[src/rtl/sn_onewire_reader.sv]
// rtl/sn_onewire_reader.sv - 1-wire serial-number ROM reader: reset/presence, Read ROM, 64-bit read, CRC8 check
module sn_onewire_reader #(
  parameter int T_RSTL = 19200,
  parameter int T_PDS  = 2800,
  parameter int T_RSTH = 16400,
  parameter int T_SLOT = 2800,
  parameter int T_W0L  = 2400,
  parameter int T_W1L  = 240,
  parameter int T_RDS  = 600,
  parameter int CNTW   = 15
) (
  input  logic        clk,
  input  logic        hard_rst,
  input  logic        start,
  input  logic        SNin,
  output logic        SNout,
  output logic        busy,
  output logic        done,
  output logic        no_presence,
  output logic        crc_ok,
  output logic [7:0]  family,
  output logic [47:0] serial
);
  localparam logic [2:0] IDLE      = 3'd0;
  localparam logic [2:0] RST_LOW   = 3'd1;
  localparam logic [2:0] PRES_WAIT = 3'd2;
  localparam logic [2:0] PRES_REC  = 3'd3;
  localparam logic [2:0] CMD       = 3'd4;
  localparam logic [2:0] READ      = 3'd5;
  localparam logic [2:0] FIN       = 3'd6;

  localparam logic [7:0]      READ_ROM = 8'h33;
  localparam logic [CNTW-1:0] RSTL_LD  = CNTW'(T_RSTL - 1);
  localparam logic [CNTW-1:0] PDS_LD   = CNTW'(T_PDS - 1);
  localparam logic [CNTW-1:0] RSTH_LD  = CNTW'(T_RSTH - 1);
  localparam logic [CNTW-1:0] SLOT_LD  = CNTW'(T_SLOT - 1);
  localparam logic [CNTW-1:0] W0L_LEN  = CNTW'(T_W0L);
  localparam logic [CNTW-1:0] W1L_LEN  = CNTW'(T_W1L);
  localparam logic [CNTW-1:0] RDS_AT   = CNTW'(T_RDS - 1);

  logic [2:0]      state;
  logic [CNTW-1:0] timer;
  logic [CNTW-1:0] slot_cyc;
  logic [5:0]      bit_idx;
  logic [63:0]     sr;
  logic [7:0]      crc;
  logic [7:0]      crc_next;
  logic            sn_m;
  logic            sn_s;
  logic            drive_low;
  logic            phase_end;
  logic            crc_fb;

  always_ff @(posedge clk or posedge hard_rst) begin
    if (hard_rst) begin
      sn_m <= 1'b1;
      sn_s <= 1'b1;
    end else begin
      sn_m <= SNin;
      sn_s <= sn_m;
    end
  end

  assign phase_end = (timer == '0);
  assign slot_cyc  = SLOT_LD - timer;
  assign crc_fb    = crc[0] ^ sn_s;
  assign crc_next  = {1'b0, crc[7:1]} ^ (crc_fb ? 8'h8C : 8'h00);

  always_comb begin
    drive_low = 1'b0;
    case (state)
      RST_LOW: drive_low = 1'b1;
      CMD:     drive_low = slot_cyc < (READ_ROM[bit_idx[2:0]] ? W1L_LEN : W0L_LEN);
      READ:    drive_low = slot_cyc < W1L_LEN;
      default: drive_low = 1'b0;
    endcase
  end

  // SNout is registered so the pin never glitches; every low phase shifts by one cycle, widths are exact.
  always_ff @(posedge clk or posedge hard_rst) begin
    if (hard_rst) begin
      state       <= IDLE;
      timer       <= '0;
      bit_idx     <= '0;
      sr          <= '0;
      crc         <= '0;
      SNout       <= 1'b1;
      busy        <= 1'b0;
      done        <= 1'b0;
      no_presence <= 1'b0;
      crc_ok      <= 1'b0;
      family      <= '0;
      serial      <= '0;
    end else begin
      SNout <= ~drive_low;
      done  <= 1'b0;
      if (state != IDLE && state != FIN) timer <= timer - CNTW'(1);
      case (state)
        IDLE: begin
          if (start) begin
            state <= RST_LOW;
            timer <= RSTL_LD;
            busy  <= 1'b1;
          end
        end
        RST_LOW: begin
          if (phase_end) begin
            state <= PRES_WAIT;
            timer <= PDS_LD;
          end
        end
        PRES_WAIT: begin
          if (phase_end) begin
            if (sn_s) begin
              no_presence <= 1'b1;
              crc_ok      <= 1'b0;
              state       <= FIN;
              done        <= 1'b1;
            end else begin
              no_presence <= 1'b0;
              state       <= PRES_REC;
              timer       <= RSTH_LD;
            end
          end
        end
        PRES_REC: begin
          if (phase_end) begin
            state   <= CMD;
            timer   <= SLOT_LD;
            bit_idx <= '0;
            sr      <= '0;
            crc     <= '0;
          end
        end
        CMD: begin
          if (phase_end) begin
            timer <= SLOT_LD;
            if (bit_idx == 6'd7) begin
              state   <= READ;
              bit_idx <= '0;
            end else begin
              bit_idx <= bit_idx + 6'd1;
            end
          end
        end
        READ: begin
          if (slot_cyc == RDS_AT) begin
            sr  <= {sn_s, sr[63:1]};
            crc <= crc_next;
          end
          // Results are latched on entry to FIN so they are already valid while done is high.
          if (phase_end) begin
            timer <= SLOT_LD;
            if (bit_idx == 6'd63) begin
              state  <= FIN;
              done   <= 1'b1;
              family <= sr[7:0];
              serial <= sr[55:8];
              crc_ok <= (crc == 8'h00);
            end else begin
              bit_idx <= bit_idx + 6'd1;
            end
          end
        end
        FIN: begin
          busy  <= 1'b0;
          state <= IDLE;
        end
        default: state <= IDLE;
      endcase
    end
  end
endmodule

[config.mk]
export PLATFORM = ihp-sg13g2
export DESIGN_NAME = sn_onewire_reader
export DESIGN_NICKNAME = d
export VERILOG_FILES = /design/src/rtl/sn_onewire_reader.sv
export SDC_FILE = /design/constraint.sdc
export NUM_CORES = 1
export LEC_CHECK = 0
export ABC_AREA = 1
export BUFFER_PORTS_ARGS = -buffer_cell sg13g2_buf_2
export CAP_MARGIN = 20
export CORE_ASPECT_RATIO = 0.6
export CORE_UTILIZATION = 40
export CTS_CLUSTER_DIAMETER = 80
export DETAILED_ROUTE_END_ITERATION = 12
export GPL_ROUTABILITY_DRIVEN = 1
export SLEW_MARGIN = 20
export SYNTH_ARGS = -nofsm -noshare
export SYNTH_HDL_FRONTEND = slang
export SYNTH_SLANG_ARGS = --single-unit
[constraint.sdc]
create_clock -name clk -period 4.06 [get_ports clk]
set_input_delay 0 -clock clk [delete_from_list [all_inputs] [get_ports clk]]
set_output_delay 0 -clock clk [all_outputs]
set_load 0.01 [all_outputs]
==> impl_metrics.json, run 1 <==
{
  "grt_pass1_vias": 5747,
  "h-tree-depth": 5,
  "cp_max_fo": 8,
  "cts_hold_buf": 3,
  "worst_pin_slew_ns": 0.3834,
  "cts_setup_buffers": 0,
  "synth_cell_types": 30,
  "rows": 37,
  "status": "complete, but fails checks",
  "start_kind": "flip-flop",
  "vias_per_cell": 6.141,
  "cts.root.buffer_cell": "buf_8",
  "die_w_um": 272.4,
  "p_comb_share_pct": 4.9,
  "drcViolationCount": 0,
  "power_density_nw_per_um2": 266.0,
  "synth_comb_area_leader": "simple AND/OR/NAND/NOR gates",
  "layout.nets": 858,
  "max_cap_violations": 0,
  "yosysTopAreaCell": "dfrbpq_1",
  "antenna_found_initial": 0,
  "max_freq_mhz": 499.9,
  "drt-total-wl_um": 22370,
  "synth_area_per_cell_um2": 19.27,
  "p_leak_nw": 1217,
  "wl_per_cell_um": 26.23,
  "yosysSeqAreaShare_pct": 57.59,
  "hpwlAfterDp_um": 16430,
  "total_power_mw": 4.077,
  "fp.dieH_um": 177.4,
  "critPathRequiredTime_ns": 4.31,
  "fin_setup_tns_ns": 0,
  "synthMuxAreaShare_pct": 7.513,
  "synth_cells": 702,
  "p_switching_mw": 0.6755,
  "drv_slew": 0,
  "port-buffer-count": 64,
  "clock_skew_ns": 0.01146,
  "synth_top_area_share_pct": 57.59,
  "worst_slack_ns": 2.060,
  "grt_remaining_overflow": 0,
  "path_clk_slew_ns": 0.03,
  "swShare_pct": 16.57,
  "num-fill-cells": 1903,
  "antenna_cells": 0,
  "core_area_um2": 33160,
  "hold_class": "in -> reg",
  "cts.repair.resized": 0,
  "worstPathArrival_ns": 2.25,
  "grt_pass1_wl_um": 36090,
  "drtIter0Drc": 158,
  "endpoint_kind": "flip-flop",
  "synthTopCellsByArea": "dfrbpq_1 58%, nand3_1 11%, mux2_1 7.5%",
  "failed_checks": "max-fanout violations",
  "num_tap_cells": 0,
  "start_util_pct": 40.78,
  "syn-num-nets": 706,
  "ys_warn_count": 1,
  "period_share_pct": 49.27,
  "clock_latency_ns": 0.37,
  "clock_power_share_pct": 41.3,
  "seq_power_share_pct": 53.8,
  "rsz0062_at_grt": "no",
  "cts_buffers": 49,
  "area_delta_synth_final_pct": 13.32,
  "synth-xor-area-share_pct": 1.073,
  "clockBufferDepth": 3,
  "intPower_mw": 3.401,
  "grt_max_degree": 17,
  "cts.sinks": 159,
  "setup_violations": 0,
  "ant_nets": 0,
  "cts_tree": "done",
  "dp.cells": 800,
  "netlist_area_um2": 13520,
  "ys_seq_elements": 159,
  "final_cells": 853,
  "via_count": 5238,
  "period_needed_ns": 2.000,
  "hold_viol_final": 0,
  "synth_compound_area_share_pct": 2.777,
  "critPathKind": "reg -> reg",
  "slew_headroom_pct": 84.71,
  "ir_worst_vdd_mv": 4.126,
  "synth-simple-area-share_pct": 22.48,
  "dieArea_um2": 48330,
  "synth_common_cells": "159 x dfrbpq_1, 158 x nand3_1, 108 x nand2_1, 56 x mux2_1, 40 x inv_1",
  "pre_cts_ws_ns": 2.117,
  "drv_fanout": 1,
  "yosysMostFrequentCell": "dfrbpq_1",
  "io-pin-count": 65,
  "dr.pass1.iters": 4,
  "place.gp.congestion": 0.4778,
  "yosys_most_used_dff": "dfrbpq_1",
  "grt_use_total_pct": 6.215,
  "drive_gt1_share_pct": 17.94
}
==> critical path, stage by stage (launching register included) <==
cell and delay (ns):
dfrbpq_1 0.25, nor2b_2 0.17, nand2_2 0.07, nand2_2 0.07, nand2_2 0.08, nand2_2 0.07
nand2_2 0.06, nand2_1 0.07, nand2_2 0.11, nand2_2 0.10, buf_1 0.15, buf_1 0.16
buf_1 0.16, buf_1 0.20, nand3_1 0.12, nand2_1 0.05
==> through the flow <==
| stage | instance area, um^2 | utilization (%) | hold WS [ns] |
|---|---|---|---|
| finish | 15330 | 46.21 | 0.1100 |
| global route | 15330 | 46.21 | 0.09655 |
| CTS | 15330 | 46.21 | 0.09842 |
| detailed placement | 13770 | 41.51 | 0.1108 |
| global placement | 13770 | 41.51 | 0.1168 |
| floorplan | 13520 | - | 0.05084 |
==> registers in the layout (all words and copies together) (netlist names) <==
| name | cells |
|---|---|
| busy | 1 |
| no_presence | 1 |
| SNout | 1 |
| sr | 64 |
| serial | 48 |
| crc_ok | 1 |
| state | 3 |
| bit_idx | 6 |
| sn_s | 1 |
| timer | 15 |
| family | 8 |
| done | 1 |
| sn_m | 1 |
| crc | 8 |
==> layout by cell type (no fill, tap or decap) <==
| cell type | netlist | layout |
|---|---|---|
| nand3b_1 | 2 | 2 |
| a21oi_1 | 11 | 11 |
| dfrbpq_1 | 159 | 159 |
| a21o_1 | 1 | 1 |
| buf_1 | 1 | 76 |
| nand2_2 | 19 | 19 |
| mux2_1 | 56 | 56 |
| nand3_1 | 158 | 158 |
| dlygate4sd3_1 | 0 | 3 |
| xnor2_1 | 9 | 9 |
| nand2b_2 | 1 | 1 |
| buf_2 | 22 | 64 |
| inv_4 | 2 | 2 |
| o21ai_1 | 29 | 29 |
| inv_2 | 4 | 4 |
| inv_1 | 40 | 41 |
| nor3_1 | 6 | 6 |
| nand2_1 | 108 | 108 |
| nand2b_1 | 2 | 2 |
| buf_16 | 12 | 16 |
| xor2_1 | 1 | 1 |
| nor3_2 | 9 | 9 |
| buf_8 | 4 | 33 |
| nor4_1 | 3 | 3 |
| and2_1 | 2 | 2 |
| nor2_1 | 29 | 29 |
| nor2b_2 | 2 | 2 |
| nand4_1 | 1 | 1 |
| nor2_2 | 3 | 3 |
| nor2b_1 | 3 | 3 |
==> layout make-up <==
type                            count  area [um^2]  share of cell area [%]
Clock inverter                      1        5.443                 0.03552
Inverter                           46        268.5                   1.752
Multi-Input combinational cell    455         4578                   29.87
Sequential cell                   159         7789                   50.82
Clock buffer                       49         1504                   9.814
Timing Repair Buffer              143         1181                   7.707
==> metal layers <==
metal   vias to the layer above  track usage, %  wire [um]
Metal1                     2793               -          -
Metal2                     2392           13.60      11110
Metal3                       53           11.41      11080
Metal4                        0         0.01795        182
Metal5                        -               0          0
==> worst paths after layout <==
check	start	end	slack, ns	cells past startpoint
setup / recovery	timer[4]$_DFF_PP0_	sr[1]$_DFFE_PP0P_	2.06	15
hold / removal	SNin	sn_m$_DFF_PP1_	0.11	3
setup reg to reg	timer[4]$_DFF_PP0_	sr[1]$_DFFE_PP0P_	2.06	15
hold reg to reg	sn_m$_DFF_PP1_	sn_s$_DFF_PP1_	0.19	0
max in group asynchronous	hard_rst	state[2]$_DFFE_PP0P_	2.80	7
min in group asynchronous	hard_rst	sr[55]$_DFFE_PP0P_	0.32	3
==> power groups by stage <==
stage               Combinational [mW]  Sequential (mW)  Clock, mW
global placement                 0.199             2.21          0
global route                     0.228             2.19       1.78
detailed placement               0.200             2.21          0
floorplan                        0.144             2.22          0
CTS                              0.201             2.19       1.70
finish                           0.200             2.19       1.68
==> cells by family (layout without fill, tap and decap cells) <==
group | Yosys count | in the layout
AND/OR/NAND/NOR | 348 | 348
multiplexers | 56 | 56
AO/OA/AOI/OAI | 41 | 41
flip-flops | 159 | 159
XOR/XNOR | 10 | 10
buffers and inverters | 88 | 239
No activity file was read; power rests on OpenSTA's default activity.
==> inputs of run 2 (changes only) <==
Clock period 4.06 ns to 1.95 ns, I/O delays scaled along.
==> impl_metrics.json, run 2 (synthesis results as in run 1) <==
{
  "status": "complete, but fails checks",
  "failed_checks": "max-fanout violations",
  "wl_metal4_um": 145,
  "largest-register": "sr",
  "largest_reg_flops": 64,
  "dr.pass1.iters": 4,
  "swShare_pct": 16.59,
  "grt_use_total_pct": 6.241,
  "num_tap_cells": 0,
  "antenna_cells": 0,
  "layout_common_cells": "159 x dfrbpq_1, 158 x nand3_1, 108 x nand2_1, 74 x buf_1, 72 x buf_2",
  "via_count": 5273,
  "grt_pass1_wl_um": 36240,
  "gr-usage-metal4_pct": 0,
  "dieArea_um2": 48330,
  "cts_tree": "done",
  "cts.sinks": 159,
  "busiest_layer": "Metal2",
  "p_leak_nw": 1208,
  "path_common_cell": "nand2_2",
  "setup_violations": 0,
  "hold_class": "in -> reg",
  "period_needed_ns": 1.671,
  "io-pin-count": 65,
  "max_freq_mhz": 598.5,
  "cp_max_fo": 8,
  "vias_per_cell": 6.110,
  "place.gp.congestion": 0.4876,
  "ant_nets": 0,
  "clock_latency_ns": 0.37,
  "worstPathArrival_ns": 1.91,
  "rows": 37,
  "grt_use_metal3_pct": 11.64,
  "clock_skew_ns": 0.005467,
  "slew_headroom_pct": 85.58,
  "cts.repair.resized": 0,
  "wl_metal2_um": 10840,
  "layout.nets": 868,
  "max_cap_violations": 0,
  "seq_power_share_pct": 53.7,
  "ir_worst_vdd_mv": 6.252,
  "hold_viol_final": 0,
  "metal3_length_um": 11320,
  "clockBufferDepth": 3,
  "drv_fanout": 1,
  "critPathKind": "reg -> reg",
  "p_switching_mw": 1.408,
  "grt_remaining_overflow": 0,
  "core_area_um2": 33160,
  "critPathRequiredTime_ns": 2.19,
  "placed_area_um2": 13890,
  "start_util_pct": 40.78,
  "endpoint_kind": "flip-flop",
  "grt_pass1_vias": 5734,
  "fp.dieH_um": 177.4,
  "grt_max_degree": 17,
  "h-tree-depth": 5,
  "area_delta_synth_final_pct": 14.19,
  "wl_per_cell_um": 25.85,
  "port-buffer-count": 64,
  "drtIter0Drc": 225,
  "cts.root.buffer_cell": "buf_8",
  "rsz0062_at_grt": "no",
  "fin_area_um2": 15440,
  "die_w_um": 272.4,
  "path_clk_slew_ns": 0.03,
  "path_cells": "nor2b_2, nand2_2, nand2_2, nand2_2, nand2_2, nand2_2, nand2_1, nand2_2, nand2_2, buf_1, buf_1, nand3_1, nand2_1",
  "worst_pin_slew_ns": 0.3616,
  "cts_setup_buffers": 0,
  "slowest_stage": "dfrbpq_1",
  "largestRegisters": "sr: 64 flops, serial: 48 flops, timer: 15 flops",
  "drv_slew": 0,
  "intPower_mw": 7.081,
  "power_density_nw_per_um2": 549.8,
  "p_comb_share_pct": 4.7,
  "fin_setup_tns_ns": 0,
  "slowest_delay_ns": 0.25,
  "start_kind": "flip-flop",
  "antenna_found_initial": 0,
  "hpwlAfterDp_um": 16130,
  "cts_buffers": 49,
  "metal2_usage_pct": 13.45,
  "drive_gt1_share_pct": 19.24,
  "clock_power_share_pct": 41.6,
  "drt-total-wl_um": 22310,
  "period_share_pct": 85.68,
  "layout_commonest_cell": "dfrbpq_1",
  "drcViolationCount": 0
}
## run 2: cell count changes in the layout (fill, tap and decap cells not counted), sizes merged
| cell | delta |
|---|---|
| buf | +10 |
## run 2: worst max-delay path: cells and delay by family (launching register included)
kind | cells | cell delay [ns]
buffers and inverters | 2 | 0.35
flip-flops | 1 | 0.25
AND/OR/NAND/NOR | 11 | 0.96
## run 2: through the flow
step                util, %  std cells  setup WS, ns  total power, mW  hold WS [ns]
floorplan                 -        702        0.3628            4.897       0.05084
global placement      41.87        810        0.3079            5.001        0.1117
detailed placement    41.87        810        0.2746            4.998        0.1111
CTS                   46.57        863        0.2739            8.530       0.09481
global route          46.57        863       0.06713            8.752       0.09942
finish                46.57        863        0.2791            8.491        0.1081
## run 2: final cells by class
class / count / area [um^2]
Fill cell: 1908 / 17720
Clock inverter: 1 / 5.443
Multi-Input combinational cell: 455 / 4578
Sequential cell: 159 / 7789
Timing Repair Buffer: 153 / 1297
Inverter: 46 / 270.3
Clock buffer: 49 / 1504
## run 2: worst paths after layout
path | depth (start not counted) | endpoint | startpoint | slack [ns]
setup / recovery | 13 | sr[1]$_DFFE_PP0P_ | timer[4]$_DFF_PP0_ | 0.28
hold / removal | 3 | sn_m$_DFF_PP1_ | SNin | 0.11
setup reg to reg | 13 | sr[1]$_DFFE_PP0P_ | timer[4]$_DFF_PP0_ | 0.28
hold reg to reg | 0 | sn_s$_DFF_PP1_ | sn_m$_DFF_PP1_ | 0.19
max in group asynchronous | 6 | serial[20]$_DFFE_PP0P_ | hard_rst | 1.00
min in group asynchronous | 3 | serial[40]$_DFFE_PP0P_ | hard_rst | 0.30
## run 2: power by group through the flow
stage	Clock (mW)	Combinational, mW	Sequential, mW
after floorplan	0	0.300	4.60
after global placement	0	0.405	4.60
after detailed placement	0	0.401	4.60
after CTS	3.56	0.407	4.56
after global routing	3.72	0.460	4.57
final	3.53	0.402	4.56
## run 2: metal layers
metal / share of wire [%] / vias to the layer above
Metal5: 0 / -
Metal4: 0.65 / 0
Metal3: 51 / 33
Metal2: 49 / 2428
Metal1: - / 2812
## run 2: repair_timing
item	in CTS	in global routing
endpoints found under the setup margin	0	0
endpoints found under the hold margin	10	0
hold buffers	3	0
==> inputs of run 3 (changes only) <==
Settings changed: BUFFER_PORTS_ARGS -buffer_cell sg13g2_buf_2 to not set, DONT_BUFFER_PORTS set to 1.
==> impl_metrics.json, run 3 (synthesis results as in run 1) <==
{
  "place.gp.congestion": 0.4810,
  "slew_headroom_pct": 85.65,
  "layout_commonest_cell": "dfrbpq_1",
  "endpoint_kind": "flip-flop",
  "slowest_delay_ns": 0.24,
  "grt_pass1_wl_um": 34620,
  "dp.cells": 743,
  "wl_per_cell_um": 27.32,
  "period_needed_ns": 1.739,
  "rsz0062_at_grt": "no",
  "status": "complete, but fails checks",
  "hpwlAfterDp_um": 16180,
  "ir_worst_vdd_mv": 18.14,
  "cp_top_family": "simple AND/OR/NAND/NOR gates",
  "cts_buffers": 49,
  "multi_input_area_um2": 4578,
  "cts.sinks": 159,
  "start_util_pct": 40.78,
  "worst_pin_slew_ns": 0.3599,
  "area_delta_synth_final_pct": 9.552,
  "drcViolationCount": 0,
  "grt_pass1_vias": 5406,
  "cts.root.buffer_cell": "buf_8",
  "core_area_um2": 33160,
  "drv_fanout": 1,
  "die_w_um": 272.4,
  "cp_max_fo": 8,
  "largest-register": "sr",
  "clock_latency_ns": 0.36,
  "path_clk_slew_ns": 0.03,
  "max_cap_violations": 0,
  "cts.repair.resized": 0,
  "power_density_nw_per_um2": 569.7,
  "dr.pass1.iters": 4,
  "path_common_cell": "nand2_2",
  "ant_nets": 0,
  "largestRegisters": "sr: 64 flops, serial: 48 flops, timer: 15 flops",
  "critPathBufInv": 3,
  "io-pin-count": 65,
  "layout_common_cells": "159 x dfrbpq_1, 158 x nand3_1, 108 x nand2_1, 76 x buf_1, 56 x mux2_1",
  "antenna_cells": 0,
  "hold_class": "in -> reg",
  "port-buffer-count": 0,
  "drive_gt1_share_pct": 12.19,
  "antenna_found_initial": 0,
  "setup_violations": 0,
  "drtIter0Drc": 220,
  "slowest_stage": "dfrbpq_1",
  "largest_reg_flops": 64,
  "worstPathArrival_ns": 1.98,
  "critPathRequiredTime_ns": 2.19,
  "p_leak_nw": 1243,
  "layout.nets": 801,
  "dieArea_um2": 48330,
  "final_cells": 796,
  "drt-total-wl_um": 21750,
  "h-tree-depth": 5,
  "max_freq_mhz": 575.1,
  "num-fill-cells": 1906,
  "period_share_pct": 89.17,
  "rows": 37,
  "path_cells": "nor2b_2, nand2_2, nand2_2, nand2_2, nand2_2, nand3_1, nand2_2, buf_1, buf_1, buf_1, nand3_1, nand2_1",
  "num_tap_cells": 0,
  "grt_use_total_pct": 6.078,
  "grt_max_degree": 17,
  "start_kind": "flip-flop",
  "via_count": 5020,
  "critPathKind": "reg -> reg",
  "clock_skew_ns": 0.008512,
  "grt_remaining_overflow": 0,
  "vias_per_cell": 6.307,
  "cts_tree": "done",
  "clockBufferDepth": 3,
  "fp.dieH_um": 177.4,
  "drv_slew": 0,
  "hold_viol_final": 0,
  "failed_checks": "max-fanout violations",
  "regArea_um2": 7789,
  "fin_setup_tns_ns": 0
}
run 3: changes by cell type in the layout (fill, tap and decap cells not counted):
cell   change
buf_4      -3
buf_1      +2
buf_2     -66
run 3: worst reg2reg max path: stages (launching register included):
cell and delay (ns):
dfrbpq_1 0.24, nor2b_2 0.17, nand2_2 0.07, nand2_2 0.07
nand2_2 0.07, nand2_2 0.06, nand3_1 0.09, nand2_2 0.09
buf_1 0.19, buf_1 0.18, buf_1 0.20, nand3_1 0.14
nand2_1 0.06
run 3: final cells by class:
cell class	count	area share, %
sequential	159	52.57
multi-input combinational	455	30.90
clock buffer	49	10.15
timing repair buffer	86	4.519
inverter	46	1.825
clock inverter	1	0.03674
run 3: report_power, final:
| group | switching, mW | internal [mW] | total (mW) |
|---|---|---|---|
| combinational | 0.257 | 0.125 | 0.382 |
| sequential | 0.0514 | 4.51 | 4.57 |
| clock | 1.06 | 2.43 | 3.49 |
run 3: metal layers:
metal	vias up	track usage (%)	wire, um
Metal3	39	11.63	11250
Metal5	-	0	0
Metal1	2684	-	-
Metal2	2297	12.72	10300
Metal4	0	0	200
run 3: worst paths after layout:
check | startpoint | to | slack [ns] | cells past startpoint
max in group asynchronous | hard_rst | timer[1]$_DFF_PP0_ | 0.99 | 5
worst max register to register | timer[4]$_DFF_PP0_ | sr[13]$_DFFE_PP0P_ | 0.21 | 12
worst min register to register | sn_m$_DFF_PP1_ | sn_s$_DFF_PP1_ | 0.19 | 0
worst max-delay path | timer[4]$_DFF_PP0_ | sr[13]$_DFFE_PP0P_ | 0.21 | 12
worst min-delay path | SNin | sn_m$_DFF_PP1_ | 0.05 | 2
min in group asynchronous | hard_rst | serial[1]$_DFFE_PP0P_ | 0.41 | 3
run 3: what timing repair did:
action,CTS,global route
setup buffers,0,0
hold buffers,3,0
endpoints found under the hold margin,9,0
run 3: metrics by stage:
| step | hold slack (ns) | power, mW | util (%) | area [um^2] | setup slack (ns) |
|---|---|---|---|---|---|
| floorplan | 0.05084 | 4.897 | - | 13530 | 0.3628 |
| global placement | 0.05379 | 4.981 | 39.98 | 13260 | 0.3003 |
| detailed placement | 0.05502 | 4.980 | 39.98 | 13260 | 0.2393 |
| CTS | 0.03078 | 8.491 | 44.68 | 14820 | 0.2300 |
| global route | 0.03080 | 8.706 | 44.68 | 14820 | 0.06850 |
| finish | 0.04961 | 8.440 | 44.68 | 14820 | 0.2111 |
